===== src/rtl/axi_regfile_pkg.sv =====
// Shared types and constants for the AXI4-Lite register file.
package axi_regfile_pkg;

  localparam int unsigned NREG_DEF = 16;
  localparam int unsigned DATA_W   = 32;
  localparam int unsigned STRB_W   = DATA_W / 8;

  localparam logic [1:0] RESP_OKAY = 2'b00;

  typedef logic [NREG_DEF-1:0][DATA_W-1:0] reg_arr_t;

  // Write data beat captured from the W channel
  typedef struct packed {
    logic [DATA_W-1:0] data;
    logic [STRB_W-1:0] strb;
  } wr_beat_t;

  // Merge new data into an old word, byte lane by byte lane
  function automatic logic [DATA_W-1:0] apply_strb(
    input logic [DATA_W-1:0] old_val,
    input logic [DATA_W-1:0] new_val,
    input logic [STRB_W-1:0] strb
  );
    logic [DATA_W-1:0] res;
    res = old_val;
    for (int unsigned b = 0; b < STRB_W; b++) begin
      if (strb[b]) res[b*8 +: 8] = new_val[b*8 +: 8];
    end
    return res;
  endfunction

endpackage


===== src/rtl/axi_regfile.sv =====
// AXI4-Lite slave exposing NREG 32-bit registers to fabric; independent AW/W
// capture, one outstanding write response and one outstanding read.
module axi_regfile
  import axi_regfile_pkg::*;
#(
  parameter int unsigned NREG   = NREG_DEF,
  parameter int unsigned ADDR_W = $clog2(NREG) + 2
) (
  input  logic                           axi_aclk,
  input  logic                           axi_aresetn,
  input  logic [ADDR_W-1:0]              s_axi_awaddr,
  input  logic                           s_axi_awvalid,
  output logic                           s_axi_awready,
  input  logic [DATA_W-1:0]              s_axi_wdata,
  input  logic [STRB_W-1:0]              s_axi_wstrb,
  input  logic                           s_axi_wvalid,
  output logic                           s_axi_wready,
  output logic [1:0]                     s_axi_bresp,
  output logic                           s_axi_bvalid,
  input  logic                           s_axi_bready,
  input  logic [ADDR_W-1:0]              s_axi_araddr,
  input  logic                           s_axi_arvalid,
  output logic                           s_axi_arready,
  output logic [DATA_W-1:0]              s_axi_rdata,
  output logic [1:0]                     s_axi_rresp,
  output logic                           s_axi_rvalid,
  input  logic                           s_axi_rready,
  output logic [NREG-1:0][DATA_W-1:0]    slv_reg,
  input  logic [NREG-1:0][DATA_W-1:0]    slv_read,
  output logic [NREG-1:0]                slv_wr_stb
);

  localparam int unsigned IDX_W = ADDR_W - 2;

  // Write path state
  logic                          aw_held, aw_held_n;
  logic                          w_held, w_held_n;
  logic [IDX_W-1:0]              aw_idx, aw_idx_n;
  wr_beat_t                      w_beat, w_beat_n;
  logic                          commit;
  logic                          bvalid_n, awready_n, wready_n;
  logic [NREG-1:0][DATA_W-1:0]   reg_n;
  logic [NREG-1:0]               stb_n;

  // Read path state
  logic                          rvalid_n, arready_n;
  logic [DATA_W-1:0]             rdata_n;

  // Address LSBs select bytes within a word and play no part in decoding
  logic                          unused_addr_lsb;
  assign unused_addr_lsb = ^{s_axi_awaddr[1:0], s_axi_araddr[1:0]};

  assign s_axi_bresp = RESP_OKAY;
  assign s_axi_rresp = RESP_OKAY;

  // Write path: capture AW/W separately, commit one cycle after both are held
  always_comb begin
    aw_held_n = aw_held;
    w_held_n  = w_held;
    aw_idx_n  = aw_idx;
    w_beat_n  = w_beat;
    bvalid_n  = s_axi_bvalid;
    reg_n     = slv_reg;
    stb_n     = '0;
    commit    = aw_held && w_held;

    if (commit) begin
      reg_n[aw_idx] = apply_strb(slv_reg[aw_idx], w_beat.data, w_beat.strb);
      stb_n[aw_idx] = 1'b1;
      aw_held_n     = 1'b0;
      w_held_n      = 1'b0;
      bvalid_n      = 1'b1;
    end else if (s_axi_bvalid && s_axi_bready) begin
      bvalid_n = 1'b0;
    end

    if (s_axi_awvalid && s_axi_awready) begin
      aw_held_n = 1'b1;
      aw_idx_n  = s_axi_awaddr[ADDR_W-1:2];
    end

    if (s_axi_wvalid && s_axi_wready) begin
      w_held_n      = 1'b1;
      w_beat_n.data = s_axi_wdata;
      w_beat_n.strb = s_axi_wstrb;
    end

    // Readies are registered copies of the next-cycle acceptance condition
    awready_n = !aw_held_n && !bvalid_n;
    wready_n  = !w_held_n && !bvalid_n;
  end

  // Read path: sample fabric value at the AR handshake, hold until accepted
  always_comb begin
    rvalid_n = s_axi_rvalid;
    rdata_n  = s_axi_rdata;
    if (s_axi_arvalid && s_axi_arready) begin
      rvalid_n = 1'b1;
      rdata_n  = slv_read[s_axi_araddr[ADDR_W-1:2]];
    end else if (s_axi_rvalid && s_axi_rready) begin
      rvalid_n = 1'b0;
    end
    arready_n = !rvalid_n;
  end

  always_ff @(posedge axi_aclk) begin
    if (!axi_aresetn) begin
      aw_held       <= 1'b0;
      w_held        <= 1'b0;
      aw_idx        <= '0;
      w_beat        <= '0;
      slv_reg       <= '0;
      slv_wr_stb    <= '0;
      s_axi_bvalid  <= 1'b0;
      s_axi_awready <= 1'b0;
      s_axi_wready  <= 1'b0;
      s_axi_rvalid  <= 1'b0;
      s_axi_rdata   <= '0;
      s_axi_arready <= 1'b0;
    end else begin
      aw_held       <= aw_held_n;
      w_held        <= w_held_n;
      aw_idx        <= aw_idx_n;
      w_beat        <= w_beat_n;
      slv_reg       <= reg_n;
      slv_wr_stb    <= stb_n;
      s_axi_bvalid  <= bvalid_n;
      s_axi_awready <= awready_n;
      s_axi_wready  <= wready_n;
      s_axi_rvalid  <= rvalid_n;
      s_axi_rdata   <= rdata_n;
      s_axi_arready <= arready_n;
    end
  end

endmodule


===== config.mk =====
export PLATFORM = asap7
export DESIGN_NAME = axi_regfile
export DESIGN_NICKNAME = d
export VERILOG_FILES = /design/src/rtl/axi_regfile_pkg.sv /design/src/rtl/axi_regfile.sv
export SDC_FILE = /design/constraint.sdc
export NUM_CORES = 1
export LEC_CHECK = 0
export ABC_AREA = 1
export BUFFER_PORTS_ARGS = -buffer_cell BUFx3_ASAP7_75t_R
export CAP_MARGIN = 10
export CORE_AREA = 1 1 37.5 37.7
export CORNER = BC
export CTS_CLUSTER_SIZE = 30
export DETAILED_ROUTE_END_ITERATION = 8
export DIE_AREA = 0 0 38.5 38.7
export PLACE_DENSITY = 0.65
export SLEW_MARGIN = 20
export SYNTH_ARGS = -nofsm -noshare
export SYNTH_HDL_FRONTEND = slang
export SYNTH_SLANG_ARGS = --single-unit

===== constraint.sdc =====
# times in ps, capacitances in fF
create_clock -name axi_aclk -period 260 [get_ports axi_aclk]
set_clock_uncertainty 10 [all_clocks]
set_input_delay 13 -clock axi_aclk [delete_from_list [all_inputs] [get_ports axi_aclk]]
set_output_delay 13 -clock axi_aclk [all_outputs]
set_load 3 [all_outputs]

==> results by group, run 1 <==
CTS
  – Deepest level of the CTS H-tree: 2
  – Library cell used as clock root buffer: BUFx8_ASAP7_75t_R
  – Number of clock sinks seen by CTS: 607
  – Clock latency on the worst-skew pair: 76 ps
  – Clock Tree Buf Depth: 3
  – Num CTS Buffers: 35
  – Clock tree from TritonCTS: built
  – Clock-pin slew reported for the worst setup and hold paths after clock tree synthesis: 13 ps

Logic synthesis
  – Number of cells produced by synthesis: 4517
  – Area contributors post-synth: DFFHQNx1_ASAP7_75t_R (33%), AOI21x1_ASAP7_75t_R (20%), AO21x1_ASAP7_75t_R (10%), NAND2x1_ASAP7_75t_R (8.8%), OAI21x1_ASAP7_75t_R (7.6%)
  – Synthesized area per cell: 0.119 um^2
  – Post-synth top flop: DFFHQNx1_ASAP7_75t_R
  – Synth warn: 1
  – Share of Yosys cell area claimed by the top area cell type: 0.328
  – Area leader, netlist: DFFHQNx1_ASAP7_75t_R
  – Most frequent cell after synthesis: AOI21x1_ASAP7_75t_R
  – Async set-reset flop share out of synthesis: 0
  – Number of library cell types mapped by synthesis: 28
  – Top cell types by occurrence after synthesis: AOI21x1_ASAP7_75t_R (926), AO21x1_ASAP7_75t_R (641), INVx1_ASAP7_75t_R (622)
  – Flip-flop and latch count after synthesis: 607
  – Netlist Area Pre-Place: 540 um^2
  – Sequential area share after synthesis: 0.328

Finish
  – Synthesis-to-finish area growth: 31.2%
  – Number of nets in the layout: 6720
  – Fillers: 7111
  – Share of cells above drive strength 1: 0.381
  – Inserted Diodes: 0
  – Utilization after layout: 0.533
  – Largest register FFs: 512

Timing
  – Slew headroom: 0.374
  – Final setup violation count: 134
  – Pins over their slew limit: 0
  – Smallest setup slack after layout: -9.77 ps
  – F_max: 3710 MHz
  – Endpoints failing hold: 0
  – Slew of the pin with the lowest slew margin: 200 ps
  – Setup repair after global routing missed its margin: true
  – Min Tclk post-route: 270 ps
  – Share of the clock period used by the worst path: 1.04
  – Aggregate negative setup slack: -334 ps

Die
  – Effective utilization at floorplan: 0.406
  – Area inside the core boundary: 1330 um^2
  – Number of top-level pins: 1136
  – Row Count: 135
  – Die Span Y: 38.7 um
  – Die area: 1490 um^2
  – Die width: 38.5 um

Outcome
  – Violated checks: setup timing
  – Outcome: complete, but fails checks

Routing
  – Post-route DRC violation count: 0
  – Wire per inst: 3.56 um
  – Final wirelength: 23.2 mm
  – Via Count: 51300
  – Via-to-Cell Ratio: 7.88
  – TritonRoute pass-1 iters: 4
  – Drt initial violations: 733
  – DRT antenna net count: 0

Pwr
  – Max VDD drop: 6.51 mV
  – Leakage dissipation: 475 nW
  – Final Total Pwr: 8.63 mW
  – Power per unit of standard cell area: 12200 nW/um^2

Hold path
  – Class of the tightest hold or removal check: in2reg

Critical path
  – Cell with the biggest individual delay on the critical path: DFFHQNx3_ASAP7_75t_R
  – Required time reported for the critical path endpoint: 307 ps
  – Max FO, Critical Path: 47
  – Series of cell instances along the critical path: BUFx10 -> AOI21x1 -> OAI21x1 -> NAND3x1 -> OAI21x1 -> BUFx6f -> AOI21x1
  – Buf+Inv Stages, Crit Path: 2
  – Endpoint class of the critical path: flop
  – Critical path class: reg2reg
  – Stage delay of the slowest cell on the critical path: 58 ps
  – Startpoint Class: flop
  – Arr. time, crit path: 317 ps
  – R2R Setup Slk: -10 ps
  – Cell family with the largest share of critical-path delay: compound AO/OA/AOI/OAI gates

Global routing
  – Global-route wire length before repair: 31.5 mm
  – Global-route total usage across every layer: 0.180
  – Largest net degree at the start of global routing: 117
  – Total congestion overflow: 0
  – Vias in the first global route: 44900

Place
  – Estimated wirelength of the detail-placed design: 18.5 mm
  – Global placer's final weighted congestion: 0.663
  – Number of port buffers: 1127

Job
  – Number of maximum-capacitance constraint violations: 0
cell families (layout without fill, tap and decap cells):
group	Yosys count	count (layout)	synth area share
AO/OA/AOI/OAI	2228	2228	0.447
buffers and inverters	1054	2713	0.117
flip-flops	607	607	0.328
other	1	4	0.0000810
AND/OR/NAND/NOR	627	627	0.107
layout by cell type, fill, tap and decap left out, drive strengths merged:
cell,n
AOI21,926
AOI22,32
OR2,4
NAND3,32
OAI22,66
OA21,178
INV,638
BUF,2072
TIELO,4
OAI21,353
AND3,2
CKINVDC,3
NOR2,23
DFFHQN,607
AND2,22
AO21,641
NAND2,544
OA211,32
repair_timing:
action | CTS | global route
hold buffers | 628 | 2
setup buffers | 0 | 8
gates resized for setup | 0 | 15
setup endpoints to repair | 0 | 248
hold endpoints to repair | 150 | 2
through the flow:
| stage | worst slack (ps) | cells | area [um^2] | hold slack [ps] |
|---|---|---|---|---|
| after detailed placement | 6.27 | 5815 | 644 | 20.4 |
| after global routing | -12.8 | 6517 | 708 | 1.21 |
| after floorplan | 29.4 | 4520 | 540 | 7.77 |
| after global placement | 7.09 | 5815 | 644 | 20.4 |
| final | -9.77 | 6517 | 708 | 4.48 |
| after CTS | 6.17 | 6506 | 706 | 0.0344 |
final timing paths:
check | start | endpoint | cells past startpoint
hold reg to reg | slv_reg[226]$_SDFFE_PN0P_ | slv_reg[226]$_SDFFE_PN0P_ | 2
setup reg to reg | aw_idx[1]$_SDFFE_PN0P_ | slv_reg[185]$_SDFFE_PN0P_ | 7
hold / removal | axi_aresetn | slv_reg[471]$_SDFFE_PN0P_ | 5
setup / recovery | aw_idx[1]$_SDFFE_PN0P_ | slv_reg[185]$_SDFFE_PN0P_ | 7
area by class of cell:
type                       count  area [um^2]  share of cell area
clock buffer                  58         15.5              0.0218
clock inverter                 5         1.27             0.00179
inverter                     635         28.2              0.0399
multi-input combinational   2855          300               0.423
sequential                   607          177               0.250
tap                          338         9.86              0.0139
tie                            4        0.175            0.000247
timing repair buffer        2014          176               0.249
timing repair inverter         1       0.0875            0.000124
worst min-delay path, cell delays in order:
cell	delay [ps]
BUFx2_ASAP7_75t_R	13
BUFx3_ASAP7_75t_R	14
BUFx3_ASAP7_75t_R	25
OAI21x1_ASAP7_75t_R	14
AOI21x1_ASAP7_75t_R	6
layer usage:
| metal | track usage | vias to the layer above | wire length (um) |
|---|---|---|---|
| M1 | - | 18200 | - |
| M2 | 0.356 | 27800 | 7020 |
| M3 | 0.365 | 4452 | 11000 |
| M4 | 0.0965 | 863 | 3770 |
| M5 | 0.0626 | 18 | 1410 |
| M6 | 0.000866 | 4 | 20 |
| M7 | 0.00276 | - | 42 |
report_power, final:
| part | internal, mW | total (mW) | switching (mW) | leakage (nW) |
|---|---|---|---|---|
| logic | 0.870 | 1.95 | 1.08 | 359 |
| clock network | 1.69 | 3.07 | 1.38 | 15.9 |
| registers | 3.58 | 3.61 | 0.0349 | 100 |
Note: power is estimated with default switching activity, not from simulation.
==> inputs of run 2 (changes only) <==
- ABC_AREA: 1 -> unset
- CORE_AREA: 1 1 37.5 37.7 -> 0.5 0.5 38.8 39
- DIE_AREA: 0 0 38.5 38.7 -> 0 0 39.3 39.5
- PLACE_DENSITY: 0.65 -> 0.59
==> run 2 against run 1 <==
The run still ends with setup timing unresolved. Critical path depth did not move. Final area fell by 3.7%. Critical path type unchanged. Global-route usage fell by 0.58 points. First-iteration DRC count rose by 110%. Sequential share of layout area rose by 0.95 points. Die area rose by 4.2%. Hold slack improved by 1.3 ps. Final cell count fell by 0.87%. Register-to-register slack barely moved. Largest cell class unchanged.
==> results by group, run 2 <==
Die
  – Area inside the core boundary: 1470 um^2
  – Number of top-level pins: 1136
  – Row Count: 142
  – Die area: 1550 um^2
  – Effective utilization at floorplan: 0.354
  – Die Span Y: 39.5 um
  – Die width: 39.3 um

Logic synthesis
  – Adder and majority gate portion of the synthesized area: 0
  – Async set-reset flop share out of synthesis: 0
  – Sequential area share after synthesis: 0.341
  – Synth warn: 1
  – Synthesized area per cell: 0.114 um^2
  – Area share of xor/xnor cells in the synthesized design: 0
  – Area fraction in compound gates after synthesis: 0.297
  – Area leader, netlist: DFFHQNx1_ASAP7_75t_R
  – Simple logic cell fraction of the synthesized area: 0.211
  – Post-synth top flop: DFFHQNx1_ASAP7_75t_R
  – Number of library cell types mapped by synthesis: 24
  – Top cell types by occurrence after synthesis: INVx1_ASAP7_75t_R (864), DFFHQNx1_ASAP7_75t_R (607), AO32x1_ASAP7_75t_R (512)
  – Area contributors post-synth: DFFHQNx1_ASAP7_75t_R (34%), AO32x1_ASAP7_75t_R (12%), OA211x2_ASAP7_75t_R (11%), AND3x1_ASAP7_75t_R (8.5%), NAND2x1_ASAP7_75t_R (7.8%)
  – Netlist Area Pre-Place: 519 um^2
  – Share of Yosys cell area claimed by the top area cell type: 0.341
  – Number of cells produced by synthesis: 4569
  – Most frequent cell after synthesis: INVx1_ASAP7_75t_R
  – Dominant combinational cell family by area after synthesis: compound AO/OA/AOI/OAI gates
  – Flip-flop and latch count after synthesis: 607

Routing
  – Drt initial violations: 1560
  – DRT antenna net count: 0
  – Post-route DRC violation count: 0
  – Final wirelength: 24.1 mm
  – Via-to-Cell Ratio: 8.70
  – TritonRoute pass-1 iters: 5
  – Wire per inst: 3.73 um
  – Via Count: 56200

CTS
  – Number of clock sinks seen by CTS: 607
  – Library cell used as clock root buffer: BUFx8_ASAP7_75t_R
  – Deepest level of the CTS H-tree: 2
  – Clock latency on the worst-skew pair: 78 ps
  – Num CTS Buffers: 36
  – Clock tree from TritonCTS: built
  – Clock-pin slew reported for the worst setup and hold paths after clock tree synthesis: 15 ps
  – Clock Tree Buf Depth: 3

Finish
  – Commonest non-fill, non-tap cell in the layout: BUFx3_ASAP7_75t_R
  – Inserted Diodes: 0
  – Post-route non-filler standard cell count: 6460
  – Largest register FFs: 512
  – Most used cells in the layout excluding fill and tap cells: BUFx3_ASAP7_75t_R (1309), INVx1_ASAP7_75t_R (861), DFFHQNx1_ASAP7_75t_R (605)
  – Fillers: 7880
  – Share of cells above drive strength 1: 0.451
  – Number of nets in the layout: 6646
  – Synthesis-to-finish area growth: 31.4%

Hold path
  – Class of the tightest hold or removal check: in2reg

Timing
  – Setup repair after global routing missed its margin: true
  – Smallest setup slack after layout: -8.46 ps
  – Final setup violation count: 151
  – Pins over their slew limit: 0
  – Share of the clock period used by the worst path: 1.03
  – Slew of the pin with the lowest slew margin: 193 ps
  – Min Tclk post-route: 268 ps
  – Slew headroom: 0.396
  – Endpoints failing hold: 0
  – F_max: 3720 MHz

Critical path
  – Required time reported for the critical path endpoint: 315 ps
  – Max FO, Critical Path: 43
  – Startpoint Class: flop
  – Critical path class: reg2reg
  – Endpoint class of the critical path: flop
  – Arr. time, crit path: 323 ps

Outcome
  – Violated checks: setup timing
  – Outcome: complete, but fails checks

Pwr
  – Power per unit of standard cell area: 12500 nW/um^2
  – Leakage dissipation: 493 nW
  – Max VDD drop: 6.68 mV

Place
  – Estimated wirelength of the detail-placed design: 17.8 mm
  – Number of port buffers: 1127
  – Cell count after placement: 5823
  – Global placer's final weighted congestion: 0.692
  – Pre-CTS worst setup slack: -14.7 ps

Job
  – Number of maximum-capacitance constraint violations: 0

Global routing
  – Global-route total usage across every layer: 0.174
  – Total congestion overflow: 0
  – Global-route wire length before repair: 31.8 mm
  – Vias in the first global route: 46000
  – Largest net degree at the start of global routing: 96
## run 2: changes by cell type after synthesis, sizes merged, moves of 51 or more
cell / change
AO32: +512
INV: +231
AOI21: -924
OAI21: -353
OA211: +456
AND3: +500
AO21: -537
NOR2: +51
NAND2: -79
OAI22: -66
BUF: +100
OR3: +131
## run 2: path summary, 6_finish.rpt
check | slack (ps) | endpoint | cells past startpoint | start
worst max-delay path | -8 | slv_reg[499]$_SDFFE_PN0P_ | 7 | aw_idx[0]$_SDFFE_PN0P_
worst max register to register | -8 | slv_reg[499]$_SDFFE_PN0P_ | 7 | aw_idx[0]$_SDFFE_PN0P_
worst min-delay path | 6 | slv_wr_stb[5]$_SDFF_PN0_ | 5 | axi_aresetn
worst min register to register | 38 | slv_reg[497]$_SDFFE_PN0P_ | 2 | slv_reg[497]$_SDFFE_PN0P_
## run 2: what timing repair did
| item | 4_1_cts | 5_1_grt |
|---|---|---|
| hold buffers | 541 | 0 |
| setup buffers | 0 | 18 |
| pin swaps | 1 | 32 |
| endpoints found under the hold margin | 211 | 0 |
| endpoints found under the setup margin | 59 | 517 |
| gates cloned | 0 | 16 |
| resized for setup | 6 | 51 |
## run 2: power by group
group / switching [mW] / total, mW / internal (mW)
Sequential: 0.0199 / 3.59 / 3.57
Combinational: 1.02 / 2.02 / 0.996
Clock: 1.40 / 2.89 / 1.49
Total: 2.44 / 8.50 / 6.05
## run 2: cell type report
type                    count  area [um^2]  area share
well taps                 356         10.4      0.0152
repair buffers           1987          177       0.259
tie cells                   4        0.175    0.000257
inverters                 866         38.2      0.0560
clock buffers              52         13.6      0.0199
flip-flops and latches    607          177       0.260
clock inverters            11         1.56     0.00229
multi-input cells        2577          264       0.387
## run 2: per-stage QoR
stage          power (mW)  hold slack (ps)  instance area [um^2]  TNS, ps  utilization
3_3_place_gp         5.42             24.3                   621     -111        0.424
4_1_cts              8.41           0.0114                   676    -12.8        0.461
3_5_place_dp         5.42             24.4                   621     -294        0.424
2_1_floorplan        4.85             12.7                   519        0            -
5_1_grt              8.64             1.13                   682     -450        0.465
6_report             8.50             5.74                   682     -392        0.465
## run 2: metal layers
metal  vias to the layer above  GRT usage  wire length [um]
M1                       19100          -                 -
M2                       29700      0.378              7520
M3                        6310      0.312             10200
M4                        1005      0.109              4760
M5                          52     0.0624              1430
M6                          12    0.00297                64
M7                           -    0.00199                51
## run 2: logic make-up after synthesis
| kind of cell | count (synthesis) |
|---|---|
| buffers and inverters | 1385 |
| AO/OA/AOI/OAI | 1332 |
| AND/OR/NAND/NOR | 1244 |
| flip-flops | 607 |
| other | 1 |
## run 2: critical path: stages (launching register included)
cell,delay (ps)
DFFHQNx2_ASAP7_75t_R,47
BUFx4f_ASAP7_75t_R,20
BUFx16f_ASAP7_75t_R,20
OR4x2_ASAP7_75t_R,43
INVx2_ASAP7_75t_R,12
BUFx10_ASAP7_75t_R,19
AND3x1_ASAP7_75t_R,24
AO32x1_ASAP7_75t_R,18
==> inputs of run 3 (changes only) <==
- CTS_CLUSTER_DIAMETER: unset -> 25
- PLACE_DENSITY: 0.59 -> 0.63
- SETUP_SLACK_MARGIN: unset -> 10.0
==> run 3 against run 2 <==
The run still ends with setup timing unresolved. Final area is 0.72% lower. Count of clock-buffer cells in the layout fell by 17. First-iteration DRC count is 21% higher. Hold slack got worse by 3.5 ps. Critical path depth did not move. Total power is 9.0% lower. Die area did not move. Utilization is 0.34 points lower. Final cell count is 0.26% higher. Maximum frequency up 2.5%. Critical path type unchanged.
==> results by group, run 3 (same netlist as run 2, synthesis figures left out) <==
Critical path
  – Arr. time, crit path: 324 ps
  – Beginning of the worst register-to-register path: aw_idx[0]$_SDFFE_PN0P_
  – Required time reported for the critical path endpoint: 322 ps
  – Startpoint Class: flop
  – Critical path class: reg2reg
  – Max FO, Critical Path: 30
  – Launch point of the critical path: aw_idx[0]$_SDFFE_PN0P_
  – Endpoint class of the critical path: flop
  – R2R Setup Slk: -2 ps

Routing
  – TritonRoute pass-1 iters: 5
  – Via Count: 55700
  – Drt initial violations: 1884
  – Post-route DRC violation count: 0
  – DRT antenna net count: 0
  – Top metal layer carrying routed signals: M7
  – Wire per inst: 3.67 um
  – M4 wire len: 4.52 mm
  – Wl on M2: 7.22 mm
  – Via-to-Cell Ratio: 8.59
  – Detail Route M3 WL: 10.5 mm
  – Final wirelength: 23.8 mm

Finish
  – Fillers: 7856
  – Most used cells in the layout excluding fill and tap cells: BUFx3_ASAP7_75t_R (1295), INVx1_ASAP7_75t_R (861), BUFx2_ASAP7_75t_R (617)
  – Utilization after layout: 0.462
  – Share of cells above drive strength 1: 0.453
  – Inserted Diodes: 0
  – Largest register FFs: 512
  – Multi-input logic area: 264 um^2
  – Synthesis-to-finish area growth: 30.4%
  – Total area of sequential cells: 177 um^2
  – Post-route cell area: 677 um^2
  – Number of nets in the layout: 6677
  – Commonest non-fill, non-tap cell in the layout: BUFx3_ASAP7_75t_R

Timing
  – F_max: 3820 MHz
  – Final setup violation count: 28
  – Slew headroom: 0.352
  – Slew of the pin with the lowest slew margin: 207 ps
  – Endpoints failing hold: 0
  – Setup repair after global routing missed its margin: true
  – Pins over their slew limit: 0
  – Aggregate negative setup slack: -23.9 ps
  – Min Tclk post-route: 262 ps
  – Share of the clock period used by the worst path: 1.01
  – Smallest setup slack after layout: -1.91 ps

Die
  – Effective utilization at floorplan: 0.354
  – Die width: 39.3 um
  – Die Span Y: 39.5 um
  – Area inside the core boundary: 1470 um^2
  – Row Count: 142
  – Die area: 1550 um^2
  – Number of top-level pins: 1136

Pwr
  – Sw frac: 0.295
  – Final Total Pwr: 7.73 mW
  – Leakage dissipation: 486 nW
  – Net switching component of the power: 2.28 mW
  – Clock Power Share: 0.277
  – Max VDD drop: 6.90 mV
  – Flop pwr share: 0.461
  – Cell internal pwr: 5.45 mW
  – Power per unit of standard cell area: 11400 nW/um^2
  – Part of the power in combinational logic: 0.261

CTS
  – Number of clock sinks seen by CTS: 607
  – Deepest level of the CTS H-tree: 1
  – Clock tree from TritonCTS: built
  – Num CTS Buffers: 24
  – Clock Tree Buf Depth: 3
  – Clock-pin slew reported for the worst setup and hold paths after clock tree synthesis: 31 ps
  – Library cell used as clock root buffer: BUFx8_ASAP7_75t_R
  – Clock latency on the worst-skew pair: 83 ps

Place
  – Total placed instance area: 621 um^2
  – Number of port buffers: 1127
  – Pre-CTS worst setup slack: -9.22 ps
  – Global placer's final weighted congestion: 0.651
  – Estimated wirelength of the detail-placed design: 17.6 mm

Global routing
  – Vias in the first global route: 46200
  – Largest net degree at the start of global routing: 85
  – Global-route total usage across every layer: 0.174
  – Global-route wire length before repair: 31.9 mm
  – Total congestion overflow: 0

Outcome
  – Outcome: complete, but fails checks
  – Violated checks: setup timing

Hold path
  – Class of the tightest hold or removal check: in2reg
  – Startpoint of the most critical hold path: slv_read[390]

Job
  – Number of maximum-capacitance constraint violations: 0
==> run 3: worst paths after layout <==
check	endpoint	cells after the start
hold reg to reg	slv_reg[58]$_SDFFE_PN0P_	2
setup reg to reg	slv_reg[91]$_SDFFE_PN0P_	7
hold / removal	s_axi_rdata[6]$_SDFFE_PN0P_	8
setup / recovery	slv_reg[91]$_SDFFE_PN0P_	7
==> run 3: power by group through the flow <==
stage / Combinational (mW) / Sequential, mW / Clock [mW]
2_1_floorplan: 1.15 / 3.70 / 0
5_1_grt: 2.07 / 3.57 / 2.22
3_5_place_dp: 1.73 / 3.71 / 0
6_report: 2.02 / 3.57 / 2.14
4_1_cts: 1.96 / 3.58 / 2.13
3_3_place_gp: 1.72 / 3.71 / 0
==> run 3: critical path, cell delays in order (launching register included) <==
cell	delay [ps]
DFFHQNx2_ASAP7_75t_R	49
INVx3_ASAP7_75t_R	16
BUFx6f_ASAP7_75t_R	20
OA211x2_ASAP7_75t_R	45
OA21x2_ASAP7_75t_R	20
OR4x1_ASAP7_75t_R	30
BUFx6f_ASAP7_75t_R	18
AO32x1_ASAP7_75t_R	23
==> run 3: layer usage <==
metal  GRT usage  vias up
M1             -    19100
M2         0.372    29400
M3         0.328     6114
M4        0.0957      962
M5        0.0566       48
M6       0.00362        8
M7       0.00377        -
==> run 3: cell type report <==
class,count,area share
multi-input combinational,2577,0.390
timing repair buffer,2030,0.264
tap,356,0.0153
clock inverter,2,0.000754
clock buffer,35,0.0123
sequential,607,0.261
inverter,866,0.0561
tie,4,0.000258
==> run 3: stage by stage <==
stage / hold WS, ps / cells
2_1_floorplan: 12.7 / 4572
3_3_place_gp: 23.6 / 5824
3_5_place_dp: 23.8 / 5824
4_1_cts: 0.150 / 6467
5_1_grt: 0.193 / 6477
6_report: 2.20 / 6477
==> run 3: what timing repair did <==
| action | in CTS | in global routing |
|---|---|---|
| setup endpoints to repair | 133 | 439 |
| gates cloned | 1 | 3 |
| pin swaps | 1 | 4 |
| hold endpoints to repair | 200 | 0 |
| gates resized for setup | 12 | 29 |
| hold buffers | 605 | 0 |
| setup buffers | 0 | 7 |
